File: config.mk
export PLATFORM = asap7
export DESIGN_NAME = ram_check_fsm_flat
export DESIGN_NICKNAME = d
export VERILOG_FILES = /design/src/rtl/ram_check_fsm_if.sv /design/src/rtl/ram_check_fsm.sv /design/src/flat_wrapper.sv
export SDC_FILE = /design/constraint.sdc
export NUM_CORES = 1
export LEC_CHECK = 0
export BUFFER_PORTS_ARGS = -buffer_cell BUFx2_ASAP7_75t_R
export CORE_ASPECT_RATIO = 1.25
export CORE_MARGIN = 1.2
export CORE_UTILIZATION = 42
export CORNER = WC
export DETAILED_ROUTE_END_ITERATION = 10
export PLACE_DENSITY = 0.65
export SLEW_MARGIN = 15
export SYNTH_ARGS = -nofsm -noshare
export SYNTH_HDL_FRONTEND = slang
export SYNTH_SLANG_ARGS = --single-unit
File: constraint.sdc
# times in ps, capacitances in fF
create_clock -name clk -period 620 [get_ports clk]
set_input_delay 0 -clock clk [delete_from_list [all_inputs] [get_ports clk]]
set_output_delay 0 -clock clk [all_outputs]
set_load 2 [all_outputs]
File: src/rtl/ram_check_fsm_if.sv
// Bus between the S-memory read checker and its environment.
// The master side is the checker. It drives the read address and the
// status/results. The slave side is the controller plus the memory,
// which drive start and rd_data.
interface ram_check_fsm_if #(
   parameter int ADDR_W = 8
);
   logic              start;
   logic [ADDR_W-1:0] address;
   logic [ADDR_W-1:0] rd_data;
   logic              busy;
   logic              fin_strobe;
   logic              pass;
   logic [ADDR_W:0]   err_count;
   logic [ADDR_W-1:0] first_err_addr;

   modport master (
      input  start, rd_data,
      output address, busy, fin_strobe, pass, err_count, first_err_addr
   );

   modport slave (
      output start, rd_data,
      input  address, busy, fin_strobe, pass, err_count, first_err_addr
   );
endinterface

File: src/rtl/ram_check_fsm.sv
// S-memory self-test reader.
// On start, the block sweeps the read port over every address. It checks
// that each returned byte equals its own address, which is the identity
// permutation. At the end it reports pass, the mismatch count and the
// first failing address, and pulses fin_strobe for one cycle.
module ram_check_fsm #(
   parameter int ADDR_W     = 8,
   parameter int RD_LATENCY = 1
) (
   input  logic clk,
   input  logic rst,
   ram_check_fsm_if.master bus
);

   typedef enum logic [1:0] {
      S_IDLE,
      S_READ,
      S_DRAIN,
      S_DONE
   } state_t;

   localparam logic [ADDR_W-1:0] ADDR_MAX   = '1;
   localparam int                DW         = (RD_LATENCY > 1) ? $clog2(RD_LATENCY) : 1;
   localparam logic [DW-1:0]     DRAIN_LAST = DW'(RD_LATENCY - 1);

   state_t            state_q;
   logic [ADDR_W-1:0] address_q;
   logic              busy_q;
   logic              fin_q;
   logic              pass_q;
   logic [ADDR_W:0]   err_q;
   logic [ADDR_W-1:0] first_q;
   logic [DW-1:0]     drain_q;

   // Compare pipeline. Each entry carries the address that was issued,
   // aligned with the memory read latency.
   logic              vld_q [RD_LATENCY];
   logic [ADDR_W-1:0] tag_q [RD_LATENCY];

   logic              cmp_valid;
   logic [ADDR_W-1:0] cmp_tag;
   logic              mismatch;
   logic [ADDR_W:0]   err_d;
   logic [ADDR_W-1:0] first_d;

   assign cmp_valid = vld_q[RD_LATENCY-1];
   assign cmp_tag   = tag_q[RD_LATENCY-1];
   assign mismatch  = cmp_valid && (bus.rd_data != cmp_tag);

   // Next error count and first failing address from the compare at the chain output
   always_comb begin
      err_d   = err_q;
      first_d = first_q;
      if (mismatch) begin
         err_d = err_q + 1'b1;
         if (err_q == '0) begin
            first_d = cmp_tag;
         end
      end
   end

   // Stage 0: issue one entry for every cycle spent in READ
   always_ff @(posedge clk or posedge rst) begin
      if (rst) begin
         vld_q[0] <= 1'b0;
         tag_q[0] <= '0;
      end else begin
         vld_q[0] <= (state_q == S_READ);
         tag_q[0] <= address_q;
      end
   end

   generate
      for (genvar gi = 1; gi < RD_LATENCY; gi++) begin : g_stage
         // Later stages: plain delay so the tag lines up with rd_data
         always_ff @(posedge clk or posedge rst) begin
            if (rst) begin
               vld_q[gi] <= 1'b0;
               tag_q[gi] <= '0;
            end else begin
               vld_q[gi] <= vld_q[gi-1];
               tag_q[gi] <= tag_q[gi-1];
            end
         end
      end
   endgenerate

   // Sweep sequencer with registered outputs and result accumulation
   always_ff @(posedge clk or posedge rst) begin
      if (rst) begin
         state_q   <= S_IDLE;
         address_q <= '0;
         busy_q    <= 1'b0;
         fin_q     <= 1'b0;
         pass_q    <= 1'b0;
         err_q     <= '0;
         first_q   <= '0;
         drain_q   <= '0;
      end else begin
         // The chain is empty in IDLE and DONE, so this update is a
         // hold in those states.
         err_q   <= err_d;
         first_q <= first_d;
         case (state_q)
            S_IDLE: begin
               fin_q <= 1'b0;
               if (bus.start) begin
                  state_q   <= S_READ;
                  address_q <= '0;
                  err_q     <= '0;
                  first_q   <= '0;
                  pass_q    <= 1'b0;
                  busy_q    <= 1'b1;
               end
            end
            S_READ: begin
               if (address_q == ADDR_MAX) begin
                  // Address holds at max. No wrap is issued.
                  state_q <= S_DRAIN;
                  drain_q <= '0;
               end else begin
                  address_q <= address_q + 1'b1;
               end
            end
            S_DRAIN: begin
               if (drain_q == DRAIN_LAST) begin
                  // The final compare happens on this edge, so the
                  // verdict is taken from err_d.
                  state_q <= S_DONE;
                  fin_q   <= 1'b1;
                  pass_q  <= (err_d == '0);
               end else begin
                  drain_q <= drain_q + 1'b1;
               end
            end
            S_DONE: begin
               fin_q   <= 1'b0;
               busy_q  <= 1'b0;
               state_q <= S_IDLE;
            end
            default: begin
               state_q <= S_IDLE;
            end
         endcase
      end
   end

   assign bus.address        = address_q;
   assign bus.busy           = busy_q;
   assign bus.fin_strobe     = fin_q;
   assign bus.pass           = pass_q;
   assign bus.err_count      = err_q;
   assign bus.first_err_addr = first_q;

endmodule

File: src/flat_wrapper.sv
// flat-port wrapper written by rule: the top's interface ports become plain ports
module ram_check_fsm_flat 
#(
   parameter int ADDR_W     = 8,
   parameter int RD_LATENCY = 1
)
  (clk, rst, bus_start, bus_rd_data, bus_address, bus_busy, bus_fin_strobe, bus_pass, bus_err_count, bus_first_err_addr);
  ram_check_fsm_if #(.ADDR_W(ADDR_W)) bus_i ();
  input  logic clk;
  input  logic rst;
  input wire logic [$bits(bus_i.start)-1:0] bus_start;
  input wire logic [$bits(bus_i.rd_data)-1:0] bus_rd_data;
  output wire logic [$bits(bus_i.address)-1:0] bus_address;
  output wire logic [$bits(bus_i.busy)-1:0] bus_busy;
  output wire logic [$bits(bus_i.fin_strobe)-1:0] bus_fin_strobe;
  output wire logic [$bits(bus_i.pass)-1:0] bus_pass;
  output wire logic [$bits(bus_i.err_count)-1:0] bus_err_count;
  output wire logic [$bits(bus_i.first_err_addr)-1:0] bus_first_err_addr;
  assign bus_i.start = bus_start;
  assign bus_i.rd_data = bus_rd_data;
  assign bus_address = bus_i.address;
  assign bus_busy = bus_i.busy;
  assign bus_fin_strobe = bus_i.fin_strobe;
  assign bus_pass = bus_i.pass;
  assign bus_err_count = bus_i.err_count;
  assign bus_first_err_addr = bus_i.first_err_addr;
  ram_check_fsm #(.ADDR_W(ADDR_W), .RD_LATENCY(RD_LATENCY)) u_core (.clk(clk), .rst(rst), .bus(bus_i));
endmodule
# Word level (Yosys, flattened, before mapping)
# Cells that the tools add are included.
dict set report classes {
  n_mux 24
  n_eq_ne 9
  n_reduce_logical 16
  addsub 3
}
# cell n
set op_table {}
lappend op_table {{$mux W8} 6}
lappend op_table {{$mux W9} 3}
lappend op_table {{$logic_not A9 Y1} 2}
lappend op_table {{$pmux W8 S2} 1}
lappend op_table {{$reduce_bool A2 Y1} 5}
lappend op_table {{$add A9 B1 Y9 const B} 1}
lappend op_table {{$reduce_and A3 Y1} 3}
lappend op_table {{$add A8 B1 Y8 const B} 1}
lappend op_table {{$eq A8 B8 Y1 const B} 1}
lappend op_table {{$ne A2 B2 Y1 const B} 4}
lappend op_table {{$ne A8 B8 Y1} 1}
lappend op_table {{$pmux W1 S2} 4}
lappend op_table {{$pmux W2 S4} 1}
lappend op_table {{$mux W1} 6}
lappend op_table {{$mux W2} 3}
lappend op_table {{$reduce_and A2 Y1} 3}
lappend op_table {{$eq A2 B2 Y1 const B} 2}
lappend op_table {{$eq A2 B1 Y1 const B} 1}
lappend op_table {{$logic_not A2 Y1} 1}
lappend op_table {{$reduce_or A2 Y1} 1}
lappend op_table {{$add A1 B1 Y1 const B} 1}
lappend op_table {{$logic_and A1 B1 Y1} 1}
dict set report word_totals {
  output_inout_bits 28
  elab_cells 62
  reg_bits 40
  inputBits 11
}

# Logic depth before layout (Yosys ltp)
# Gate-level depths: netlist (run 1).
dict set report depth {
  ltp_word 6
  mapped_depth 9
  mapped_depth_nobuf 6
}

# Worst setup path before layout (run 1)
# No wires, ideal clock.
dict set report synth_path {
  path_type {reg2reg}
  start {register u_core.err_q[3] (netlist: u_core.bus.err_count[3])}
  end {register u_core.pass_q (netlist: u_core.bus.pass)}
  path_buffers 1
  path_slack_ps 147.1
  arrival_ps 439.9
  required_time_ps 587.0
  period_less_slack_ps 472.9
  setup_ps 33.0
  stages_incl_launch_ff 8
  cell_sequence {DFFASRHQNx1 OR5x1 OR3x2 XNOR2x1 OR4x1 AOI22x1 AO32x1 BUFx3}
}
dict set report synth_between {
  elab_chain_cells 5
}
# element line
set synth_lines {}
lappend synth_lines {{start: declaration} ram_check_fsm.sv:31} ;# logic [ADDR_W:0] err_q;
lappend synth_lines {{start signal: assignment} ram_check_fsm.sv:102} ;# err_q <= err_d;
lappend synth_lines {{$add A9 B1 Y9} ram_check_fsm.sv:55} ;# err_d = err_q + 1'b1;
lappend synth_lines {{$mux W9 (*)} ram_check_fsm.sv:54} ;# if (mismatch) begin
lappend synth_lines {{$logic_not A9 Y1 (*)} ram_check_fsm.sv:131} ;# pass_q <= (err_d == '0);
lappend synth_lines {{$mux W1 (*)} ram_check_fsm.sv:126} ;# if (drain_q == DRAIN_LAST) begin
lappend synth_lines {{$pmux W1 S2 (*)} ram_check_fsm.sv:104} ;# case (state_q)
lappend synth_lines {{end signal: assignment} ram_check_fsm.sv:131}
lappend synth_lines {{end: declaration} ram_check_fsm.sv:30} ;# logic pass_q;
# Mark *: on every way between the ends. The rest lies on a longest branch, timed or not. The select of a mux whose other input is x is not followed.
# A chain may end at the register's enable or synchronous reset.

# Worst setup path in the final report (run 1)
dict set report layout_path {
  start {register u_core.tag_q, in the netlist u_core.cmp_tag[5]}
  end {register u_core.pass_q (netlist: u_core.bus.pass)}
}
dict set report layout_between {
  elab_chain_cells 6
}
# element line
set layout_lines {}
lappend layout_lines {{start: declaration} ram_check_fsm.sv:38} ;# logic [ADDR_W-1:0] tag_q [RD_LATENCY];
lappend layout_lines {{$ne A8 B8 Y1} ram_check_fsm.sv:48} ;# assign mismatch = cmp_valid && (bus.rd_data != cmp_tag);
lappend layout_lines {{$logic_and A1 B1 Y1} ram_check_fsm.sv:48}
lappend layout_lines {{$mux W9} ram_check_fsm.sv:54}
lappend layout_lines {{$logic_not A9 Y1} ram_check_fsm.sv:131}
lappend layout_lines {{$mux W1} ram_check_fsm.sv:126}
lappend layout_lines {{$pmux W1 S2} ram_check_fsm.sv:104}
# No other way between the ends. The select of a mux whose other input is x is not followed.

==> results.md, run 1 <==
- CP max stage cell: DFFASRHQNx1
- # setup viols final: 0
- Post-CTS Setup Bufs: 0
- Final hold slack: 6.288 ps
- Critical Path RT: 696 ps
- FF/Latch Area: 14.78 um^2
- Clock latency at the later pin of the worst-skew pair: 81 ps
- Cell Area, Synth: 29.25 um^2
- Setup CP Type: register to register
- FF-to-FF setup slack: 132 ps
- Maximum clock frequency: 2.048 GHz
- Most frequent cells in the layout: BUFx2, DFFASRHQNx1, TIEHIx1, INVx1, OA211x2
- Width of the die: 9.863 um
- RSZ-0062 raised after global routing: false
- Area delta synth->final: 22.43%
- Row Count: 33
- IO Pins: 39
- Crit path launch: u_core.cmp_tag[5]
- Slew Viols, Final: 0
- DP Wirelength: 389.2 um
- Type of origin of the critical path: register
- Min-delay worst type: input pin to register
- Max Root-Sink Buffers: 2
- Drt first pass iters: 3
- Post-route minimum period: 488.4 ps
- Slew of the pin with the lowest slew margin: 205.4 ps
- Pwr/cell area: 4244 nW/um^2
- CTS tree: done
- Clock power frac: 22.2%
- Status: complete, no violations
- Post-synth cell types: 29
- Core Footprint: 65.92 um^2
- Ys Warns: 1
- Sequential share of the synthesized area: 50.55%
- # port buffers: 38
- Die Ht: 11.73 um
- Fin. Hold Viols: 0
- Internal Power: 96.67 uW
- Htree depth: 2
- Number of hold buffers added after CTS: 3
- WL final: 515 um
- Logic pwr share: 35.1%
- Area post-placement: 34.19 um^2
- M3 WL post-DR: 262 um
- Clock skew: 9.746 ps
- Place WS: 142.7 ps
- Nets: 280
- Worst-path clk slew: 62 ps
- CTS buffer count: 5
- Diodes inserted: 0
- Switching share of power: 36.15%
- Crit-path max FO: 14
- Detailed Route Iter0 Violations: 21
- CP endpoint kind: register
- Sink Count: 39
- # DRC: 0
- Post-CTS Resized: 0
- Synth Register Bits: 39
- Avg Vias per Cell: 5.571
- Avg Cell Area, Syn: 0.1492 um^2
- Worst VDD drop: 1050 uV
- Vias in the first global route: 1828
- Root buf cell: BUFx2
- M4 WL: 37 um
- First-pass GRT wire length: 842 um
- Worst path cell trace: XNOR2x1, OR4x1, OAI21x1, NOR2x1, OA221x2, AO32x1
- Psw: 54.93 uW
- Synthesized instance count: 196
- R2R cell count: 6
- Most common cell after layout, fill and taps aside: BUFx2
- Slowest stage delay, CP: 117 ps
- M2 Routed Length: 188 um
- CP arrival: 564 ps
- Setup slack after layout: 131.6 ps
- Sequential share of power: 42.8%
- Worst Setup EP: u_core.bus.pass
- GRT Total Usage: 5.685%
- Maxcap violations: 0
- Vias: 1872
- Design area: 35.81 um^2
- Layout cell share with drive strength beyond 1: 33.33%
- Filler cells: 344
- Routed Antenna Nets: 0
- Die ar.: 115.7 um^2
- RePlAce Congestion: 0.5540
- Multi-input logic area: 11.49 um^2
- Worst R2R Start: u_core.cmp_tag[5]
- Slew HR: 35.82%
- Setup TNS: 0 ps
- R2r endpoint: u_core.bus.pass
- Post-DR wirelength/cell: 1.533 um
- GR Overflow Total: 0
- Fin crit share: 78.77%
- Largest net degree at the start of global routing: 40
- Initial Util: 44.37%
- Leak: 0.3610 uW
## layout make-up
class	count	area share (%)
sequential	39	41.29
multi-input combinational	104	32.08
timing repair buffer	46	10.18
tap	66	5.375
tie	39	4.764
inverter	34	4.235
clock buffer	6	1.588
clock inverter	2	0.4886
## synthesized netlist by cell type, drive strengths merged
library cell	count	area, um^2
DFFASRHQN	39	14.78
INV	34	1.502
BUF	18	1.429
XNOR2	15	2.537
OA211	12	1.400
AND3	11	0.9623
NAND2	11	0.9623
OR3	8	0.7144
AO21	7	0.6124
AND2	6	0.5249
OAI21	6	0.6998
OR4	6	0.6124
NOR2	5	0.4374
OR2	5	0.4374
AO32	2	0.2333
OA21	2	0.2041
OR5	2	0.2333
AND4	1	0.1021
AO22	1	0.1312
AOI22	1	0.1458
OA221	1	0.2333
OAI22	1	0.1458
TIEHI	1	0.04374
XOR2	1	0.1604
## power groups by stage
| stage | registers (uW) | logic [uW] | clock network, uW |
|---|---|---|---|
| floorplan | 64.5 | 43.6 | 0 |
| global placement | 66.4 | 52.5 | 0 |
| detailed placement | 66.5 | 52.3 | 0 |
| CTS | 65.0 | 52.9 | 33.8 |
| global route | 65.8 | 56.1 | 35.4 |
| finish | 65.0 | 53.3 | 33.7 |
## metrics by stage
step                utilization (%)  std cells  total power [uW]
floorplan                         -        234             108.1
global route                  54.32        336             157.2
finish                        54.32        336             152.0
global placement              51.87        320             118.8
CTS                           53.33        331             151.7
detailed placement            51.87        320             118.8
## how the worst min path moves through the flow
stage          startpoint                     to  slack, ps  cells after the start
2_1_floorplan   bus_start      u_core.state_q[0]         31                      3
3_3_place_gp    bus_start        u_core.bus.busy         70                      3
3_5_place_dp    bus_start      u_core.state_q[0]         70                      4
4_1_cts               rst  u_core.bus.address[6]          2                      3
5_1_grt         bus_start  u_core.bus.address[7]          4                      4
6_report        bus_start  u_core.bus.address[7]          6                      4
## registers in the layout (all words and copies together) (netlist names)
register                   count
u_core.cmp_valid               1
u_core.bus.fin_strobe          1
u_core.cmp_tag                 8
u_core.bus.pass                1
u_core.state_q                 2
u_core.bus.address             8
u_core.bus.busy                1
u_core.bus.err_count           9
u_core.bus.first_err_addr      8
## metal layers
metal,GRT usage [%],vias up,part of all wire (%)
M4,2.228,27,7.2
M1,-,718,-
M5,2.461,0,5.0
M3,11.65,85,51
M2,11.46,1042,37
M7,0,-,0
M6,0,0,0
## logic make-up (layout without fill, tap and decap cells)
logic type	after synthesis	in the layout	share of synthesized area (%)
other cells	1	39	0.1496
compound gates	33	33	13.01
xor+xnor	16	16	9.222
flops	39	39	50.55
buf+inv	52	88	10.02
simple gates	55	55	17.05
## critical path, delay by kind of cell, from the launching register on
family / cells / cell delay [ps]
AOI/OAI and AO/OA: 3 / 193
and+or+nand+nor: 2 / 130
DFF: 1 / 117
xor gates and xnor gates: 1 / 40
(Power assumes the default switching activity.)
==> inputs of run 2 (changes only) <==
--- a/config.mk
+++ b/config.mk
@@ -11,7 +11,7 @@
 export CORE_UTILIZATION = 42
 export CORNER = WC
 export DETAILED_ROUTE_END_ITERATION = 10
-export PLACE_DENSITY = 0.65
+export PLACE_DENSITY = 0.67
 export SLEW_MARGIN = 15
 export SYNTH_ARGS = -nofsm -noshare
 export SYNTH_HDL_FRONTEND = slang
==> constraint.sdc (replaced) <==
# times in ps, capacitances in fF
create_clock -name clk -period 400 [get_ports clk]
set_input_delay 0 -clock clk [delete_from_list [all_inputs] [get_ports clk]]
set_output_delay 0 -clock clk [all_outputs]
set_load 2 [all_outputs]
==> run 2 against run 1 <==
The flow now finishes with violations (setup timing). Worst setup slack worse by 170 ps. Die area is the same. First-iteration DRC count is 100% higher. Critical endpoint unchanged. Non-clock buffer count grew 38. Final cell count is 11% higher. Combinational power rose by 95%. Global-route usage is 0.34 points higher. Largest power group is now combinational cells. Sequential power increased by 41%. Total power up 65%. Design area increased by 9.1%.
==> results.md, run 2 (synthesis results as in run 1) <==
- Maximum clock frequency: 2.269 GHz (was 2.048 GHz)
- Maxcap violations: 0 (unchanged)
- Fin crit share: 110.2% (was 78.77%)
- # setup viols final: 16 (was 0)
- Critical Path RT: 453 ps (was 696 ps)
- RePlAce Congestion: 0.5517 (was 0.5540)
- Slew of the pin with the lowest slew margin: 76.32 ps (was 205.4 ps)
- Filler cells: 344 (unchanged)
- First-pass GRT wire length: 898 um (was 842 um)
- Root buf cell: BUFx2 (unchanged)
- Drt first pass iters: 4 (was 3)
- IO Pins: 39 (unchanged)
- WL final: 542 um (was 515 um)
- Slew HR: 76.15% (was 35.82%)
- Setup slack after layout: -40.68 ps (was 131.6 ps)
- Max reg flops: 9 (unchanged)
- Slew Viols, Final: 0 (unchanged)
- DP Wirelength: 427.7 um (was 389.2 um)
- Overall power: 250.4 uW (was 152.0 uW)
- Layout cell share with drive strength beyond 1: 41.88% (was 33.33%)
- Setup CP Type: register to register (unchanged)
- Most frequent cells in the layout: BUFx2, DFFASRHQNx1, TIEHIx1, INVx1, OA211x2 (unchanged)
- Max Root-Sink Buffers: 2 (unchanged)
- Clock latency at the later pin of the worst-skew pair: 80 ps (was 81 ps)
- Vias in the first global route: 2040 (was 1828)
- Place WS: -37.87 ps (was 142.7 ps)
- Routed Antenna Nets: 0 (unchanged)
- Die Ht: 11.73 um (unchanged)
- Vias: 2047 (was 1872)
- Area delta synth->final: 33.55% (was 22.43%)
- Type of origin of the critical path: register (unchanged)
- GR Overflow Total: 0 (unchanged)
- Die ar.: 115.7 um^2 (unchanged)
- RSZ-0062 raised after global routing: true (was false)
- Htree depth: 2 (unchanged)
- Avg Vias per Cell: 5.473 (was 5.571)
- Worst-path clk slew: 55 ps (was 62 ps)
- Area post-placement: 36.77 um^2 (was 34.19 um^2)
- Leak: 0.4474 uW (was 0.3610 uW)
- Hold path start: bus_start (unchanged)
- Sink Count: 39 (unchanged)
- Min-delay worst type: input pin to register (unchanged)
- CTS buffer count: 5 (unchanged)
- Diodes inserted: 0 (unchanged)
- Worst R2R Start: u_core.bus.err_count[4] (was u_core.cmp_tag[5])
- Global Route M3 Usage: 13.04% (was 11.65%)
- Width of the die: 9.863 um (unchanged)
- Nets: 318 (was 280)
- CP arrival: 494 ps (was 564 ps)
- Crit-path max FO: 3 (was 14)
- Detailed Route Iter0 Violations: 43 (was 21)
- CP endpoint kind: register (unchanged)
- GR Util M4: 1.845% (was 2.228%)
- # port buffers: 38 (unchanged)
- Fin. Hold Viols: 0 (unchanged)
- Crit path launch: u_core.bus.err_count[4] (was u_core.cmp_tag[5])
- Initial Util: 44.37% (unchanged)
- Row Count: 33 (unchanged)
- Routing usage on M2: 11.76% (was 11.46%)
- Worst VDD drop: 1778 uV (was 1050 uV)
- Pwr/cell area: 6411 nW/um^2 (was 4244 nW/um^2)
- CTS tree: done (unchanged)
- Largest net degree at the start of global routing: 40 (unchanged)
- GRT Max-Usage Layer: M3 (unchanged)
- Core Footprint: 65.92 um^2 (unchanged)
- Post-DR wirelength/cell: 1.449 um (was 1.533 um)
- Failing checks: setup timing
- # DRC: 0 (unchanged)
- GRT Total Usage: 6.020% (was 5.685%)
- Final hold slack: 7.111 ps (was 6.288 ps)
- Most common cell after layout, fill and taps aside: BUFx2 (unchanged)
- Status: complete, but fails checks (was complete, no violations)
- Post-route minimum period: 440.7 ps (was 488.4 ps)
- Design area: 39.06 um^2 (was 35.81 um^2)
- Clock skew: 8.517 ps (was 9.746 ps)
==> run 2: where the power goes <==
group | internal, uW | switching [uW] | total [uW] | leakage [uW]
sequential | 84.8 | 6.83 | 91.7 | 0.0920
combinational | 53.2 | 50.1 | 104 | 0.342
clock | 25.6 | 29.4 | 55.1 | 0.0133
total | 164 | 86.3 | 250 | 0.447
==> run 2: metrics by stage <==
stage,setup TNS [ps],utilization (%),std cells
5_1_grt,-540.3,59.26,374
2_1_floorplan,-463.3,-,234
3_3_place_gp,-236.5,55.78,354
6_report,-270.2,59.26,374
3_5_place_dp,-310.6,55.78,354
4_1_cts,-260.3,57.75,367
==> run 2: final timing paths <==
kind	to	slack (ps)	cells after the start
worst max-delay path	u_core.bus.pass	-41	6
worst min-delay path	u_core.bus.address[7]	7	4
worst max register to register	u_core.bus.pass	-41	6
worst min register to register	u_core.cmp_tag[6]	86	1
max in group asynchronous	u_core.cmp_tag[3]	240	8
min in group asynchronous	u_core.bus.busy	26	6
==> run 2: repair_timing <==
action,in CTS,in global routing
endpoints found under the hold margin,46,21
resized for setup,3,5
setup endpoints to repair,22,23
setup buffers,2,3
pin swaps,9,2
hold buffers,3,3
==> run 2: area by class of cell <==
class	count	area, um^2	area share, %
flip-flops and latches	39	14.78	37.85
tie cells	39	1.706	4.367
repair buffers	84	6.678	17.10
well taps	66	1.925	4.927
multi-input cells	104	11.63	29.79
clock buffers	7	0.7436	1.904
clock inverters	1	0.07290	0.1866
inverters	34	1.516	3.882
==> run 2: critical path, cell delays in order (launching register included) <==
cell	delay, ps
DFFASRHQNx1	104
OR5x1	87
OR3x2	66
XNOR2x1	35
OR4x1	59
AOI22x1	25
AO32x1	38
==> run 2: per-layer routing <==
layer | vias to the layer above | part of all wire [%] | routed length, um
M1 | 793 | - | -
M2 | 1148 | 36 | 193
M3 | 75 | 53 | 289
M4 | 31 | 4.8 | 26
M5 | 0 | 5.9 | 32
M6 | 0 | 0 | 0
M7 | - | 0 | 0
==> inputs of run 3 (changes only) <==
--- a/config.mk
+++ b/config.mk
@@ -5,6 +5,7 @@
 export SDC_FILE = /design/constraint.sdc
 export NUM_CORES = 1
 export LEC_CHECK = 0
+export ABC_AREA = 1
 export BUFFER_PORTS_ARGS = -buffer_cell BUFx2_ASAP7_75t_R
 export CORE_ASPECT_RATIO = 1.25
 export CORE_MARGIN = 1.2
==> run 3 against run 2 <==
The run still ends with setup timing unresolved. Combinational power grew to 2.9 times the previous value. Maximum frequency increased by 3.8%. Die area rose by 10%. Design area is 14% higher. Synthesized area increased by 13%. Via count rose by 11%. Routed wire length rose by 6.8%. Worst setup slack improved by 16 ps. Critical endpoint unchanged.
==> results.md, run 3 <==
- Status: complete, but fails checks (unchanged)
- Failing checks: setup timing (unchanged)
- Critical Path RT: 457 ps (was 453 ps)
- Htree depth: 2 (unchanged)
- Yosys top cell by area: DFFASRHQNx1 (unchanged)
- Worst path bufs/invs: 1 (was 0)
- Setup slack after layout: -24.61 ps (was -40.68 ps)
- Slowest stage delay, CP: 110 ps (was 104 ps)
- # DRC: 0 (unchanged)
- M4 WL: 39 um (was 26 um)
- Avg Cell Area, Syn: 0.1442 um^2 (was 0.1492 um^2)
- Post-DR wirelength/cell: 1.347 um (was 1.449 um)
- GRT Total Usage: 5.759% (was 6.020%)
- Clock power frac: 9.4% (was 22.0%)
- Overall power: 507.3 uW (was 250.4 uW)
- Root buf cell: BUFx2 (unchanged)
- Fin. Hold Viols: 0 (unchanged)
- Worst-path clk slew: 65 ps (was 55 ps)
- Delay-heaviest family, CP: flip-flops (was simple AND/OR/NAND/NOR gates)
- Sequential share of the synthesized area: 44.57% (was 50.55%)
- # port buffers: 38 (unchanged)
- Maxcap violations: 0 (unchanged)
- Worst VDD drop: 2311 uV (was 1778 uV)
- Die ar.: 127.6 um^2 (was 115.7 um^2)
- Most instantiated cells after synthesis: INVx1, DFFASRHQNx1, NAND2x1 (was DFFASRHQNx1, INVx1, BUFx2)
- Diodes inserted: 0 (unchanged)
- Design area: 44.37 um^2 (was 39.06 um^2)
- Layout cell share with drive strength beyond 1: 43.58% (was 41.88%)
- Crit-path max FO: 5 (was 3)
- Internal Power: 295.0 uW (was 163.6 uW)
- First-pass GRT wire length: 958 um (was 898 um)
- Logic pwr share: 59.5% (was 41.4%)
- Max Root-Sink Buffers: 2 (unchanged)
- Setup CP Type: register to register (unchanged)
- Core Footprint: 76.63 um^2 (was 65.92 um^2)
- Nets: 368 (was 318)
- Pwr/cell area: 11430 nW/um^2 (was 6411 nW/um^2)
- Detailed Route Iter0 Violations: 18 (was 43)
- Post-synthesis xor/xnor area fraction: 11.60% (was 9.222%)
- Type of origin of the critical path: register (unchanged)
- Ys Warns: 1 (unchanged)
- Maximum clock frequency: 2.355 GHz (was 2.269 GHz)
- Slew Viols, Final: 0 (unchanged)
- IO Pins: 39 (unchanged)
- GR Overflow Total: 0 (unchanged)
- Worst path cell trace: XOR2x2, NAND2x1, NOR2x1, AOI21x1, BUFx3, XOR2x2, NOR3x1, NAND2x1, OAI21x1 (was OR5x1, OR3x2, XNOR2x1, OR4x1, AOI22x1, AO32x1)
- Largest net degree at the start of global routing: 40 (unchanged)
- Ys async rst share: 100.0% (unchanged)
- Top cells by area, synth: DFFASRHQNx1, XOR2x2, NAND2x1 (was DFFASRHQNx1, XNOR2x1, INVx1)
- CP max stage cell: DFFASRHQNx1 (unchanged)
- Drt first pass iters: 3 (was 4)
- Post-synth cell types: 27 (was 29)
- CP arrival: 482 ps (was 494 ps)
- Area post-placement: 41.52 um^2 (was 36.77 um^2)
- CTS buffer count: 5 (unchanged)
- Slew of the pin with the lowest slew margin: 114.9 ps (was 76.32 ps)
- CTS tree: done (unchanged)
- Cell Area, Synth: 33.17 um^2 (was 29.25 um^2)
- Synth top area share: 44.57% (was 50.55%)
- Area delta synth->final: 33.76% (was 33.55%)
- Synthesized instance count: 230 (was 196)
- WL final: 579 um (was 542 um)
- Row Count: 36 (was 33)
- Avg Vias per Cell: 5.263 (was 5.473)
- Clock latency at the later pin of the worst-skew pair: 83 ps (was 80 ps)
- RePlAce Congestion: 0.5397 (was 0.5517)
- Initial Util: 43.28% (was 44.37%)
- Slew HR: 64.09% (was 76.15%)
- DP Wirelength: 459.5 um (was 427.7 um)
- Width of the die: 10.35 um (was 9.863 um)
- M2 Routed Length: 208 um (was 193 um)
- Count leader, synth: INVx1 (was DFFASRHQNx1)
- Place WS: -20.53 ps (was -37.87 ps)
- Post-route minimum period: 424.6 ps (was 440.7 ps)
- Vias: 2263 (was 2047)
- Psw: 211.9 uW (was 86.34 uW)
- Vias in the first global route: 2191 (was 2040)
- Simple logic cell fraction of the synthesized area: 22.07% (was 17.05%)
- Leak: 0.4620 uW (was 0.4474 uW)
- Synth Register Bits: 39 (unchanged)
- Complex-gate fraction of the synthesized area: 14.77% (was 13.01%)
- Fraction of the mapped netlist area in adder cells: 0% (unchanged)
- Ys flop type: DFFASRHQNx1 (unchanged)
- Sequential share of power: 31.2% (was 36.6%)
- Clock skew: 10.33 ps (was 8.517 ps)
- Most frequent cells in the layout: BUFx2, INVx1, DFFASRHQNx1, TIEHIx1 (was BUFx2, DFFASRHQNx1, TIEHIx1, INVx1, OA211x2)
- RSZ-0062 raised after global routing: true (unchanged)
- Main combinational cell family by area after synthesis: simple AND/OR/NAND/NOR gates (unchanged)
- Switching share of power: 41.76% (was 34.48%)
- Most common cell after layout, fill and taps aside: BUFx2 (unchanged)
- Die Ht: 12.34 um (was 11.73 um)
- Routed Antenna Nets: 0 (unchanged)
- CP endpoint kind: register (unchanged)
- Max reg flops: 9 (unchanged)
- Sink Count: 39 (unchanged)
- Min-delay worst type: input pin to async pin (was input pin to register)
- Fin crit share: 106.2% (was 110.2%)
- # setup viols final: 13 (was 16)
- M3 WL post-DR: 302 um (was 289 um)
[run 3: cell families (layout without fill, tap and decap cells)]
| logic type | after synthesis | in the layout |
|---|---|---|
| simple gates | 76 | 76 |
| buf+inv | 48 | 138 |
| compound gates | 42 | 42 |
| flops | 39 | 39 |
| xor+xnor | 24 | 24 |
| other cells | 1 | 39 |
[run 3: through the flow]
stage                     TNS [ps]  instances  hold slack (ps)  utilization, %
after global placement      -13.03        400            77.05           54.19
after global routing        -403.7        430            15.71           57.90
after floorplan             -320.6        268            44.96               -
final                       -74.00        430            17.46           57.90
after detailed placement    -29.76        400            78.68           54.19
after CTS                   -115.3        418            21.29           56.18
[run 3: tightest hold or removal path: cells and delay by family]
kind / cells / cell delay (ps)
buffers and inverters: 6 / 154
[run 3: layer usage]
metal	part of all wire (%)	vias to the layer above	GRT usage (%)
M7	0	-	0
M6	0	0	0
M5	4.8	0	2.156
M4	6.7	27	1.770
M3	52	106	12.72
M2	36	1214	11.33
M1	-	916	-
[run 3: area by class of cell]
class	count	area, um^2
fill	424	32.27
multi-input combinational	142	16.30
sequential	39	14.78
timing repair buffer	85	6.765
tap	72	2.100
inverter	45	2.056
tie	39	1.706
clock buffer	5	0.3645
clock inverter	3	0.2916
[run 3: path summary, 6_finish.rpt]
kind / start / to / slack, ps / depth (start not counted)
setup / recovery: u_core.cmp_tag[3] / u_core.bus.pass / -25 / 9
hold / removal: rst / u_core.bus.err_count[7] / 17 / 6
setup reg to reg: u_core.cmp_tag[3] / u_core.bus.pass / -25 / 9
hold reg to reg: u_core.bus.address[7] / u_core.bus.address[7] / 84 / 1
max in group asynchronous: rst / u_core.cmp_valid / 290 / 7
min in group clk: bus_start / u_core.bus.pass / 25 / 7
[run 3: repair_timing]
action | in CTS | in global routing
setup endpoints to repair | 26 | 26
resized for setup | 4 | 3
cloned | 0 | 0
hold buffers | 4 | 2
hold endpoints to repair | 41 | 5
pin swaps | 16 | 13
setup buffers | 6 | 8
[run 3: power groups by stage]
| stage | Sequential, uW | Combinational (uW) | Clock [uW] |
|---|---|---|---|
| floorplan | 164 | 215 | 0 |
| global placement | 160 | 290 | 0 |
| detailed placement | 161 | 291 | 0 |
| CTS | 159 | 296 | 48.4 |
| global route | 161 | 318 | 51.1 |
| finish | 158 | 302 | 47.4 |
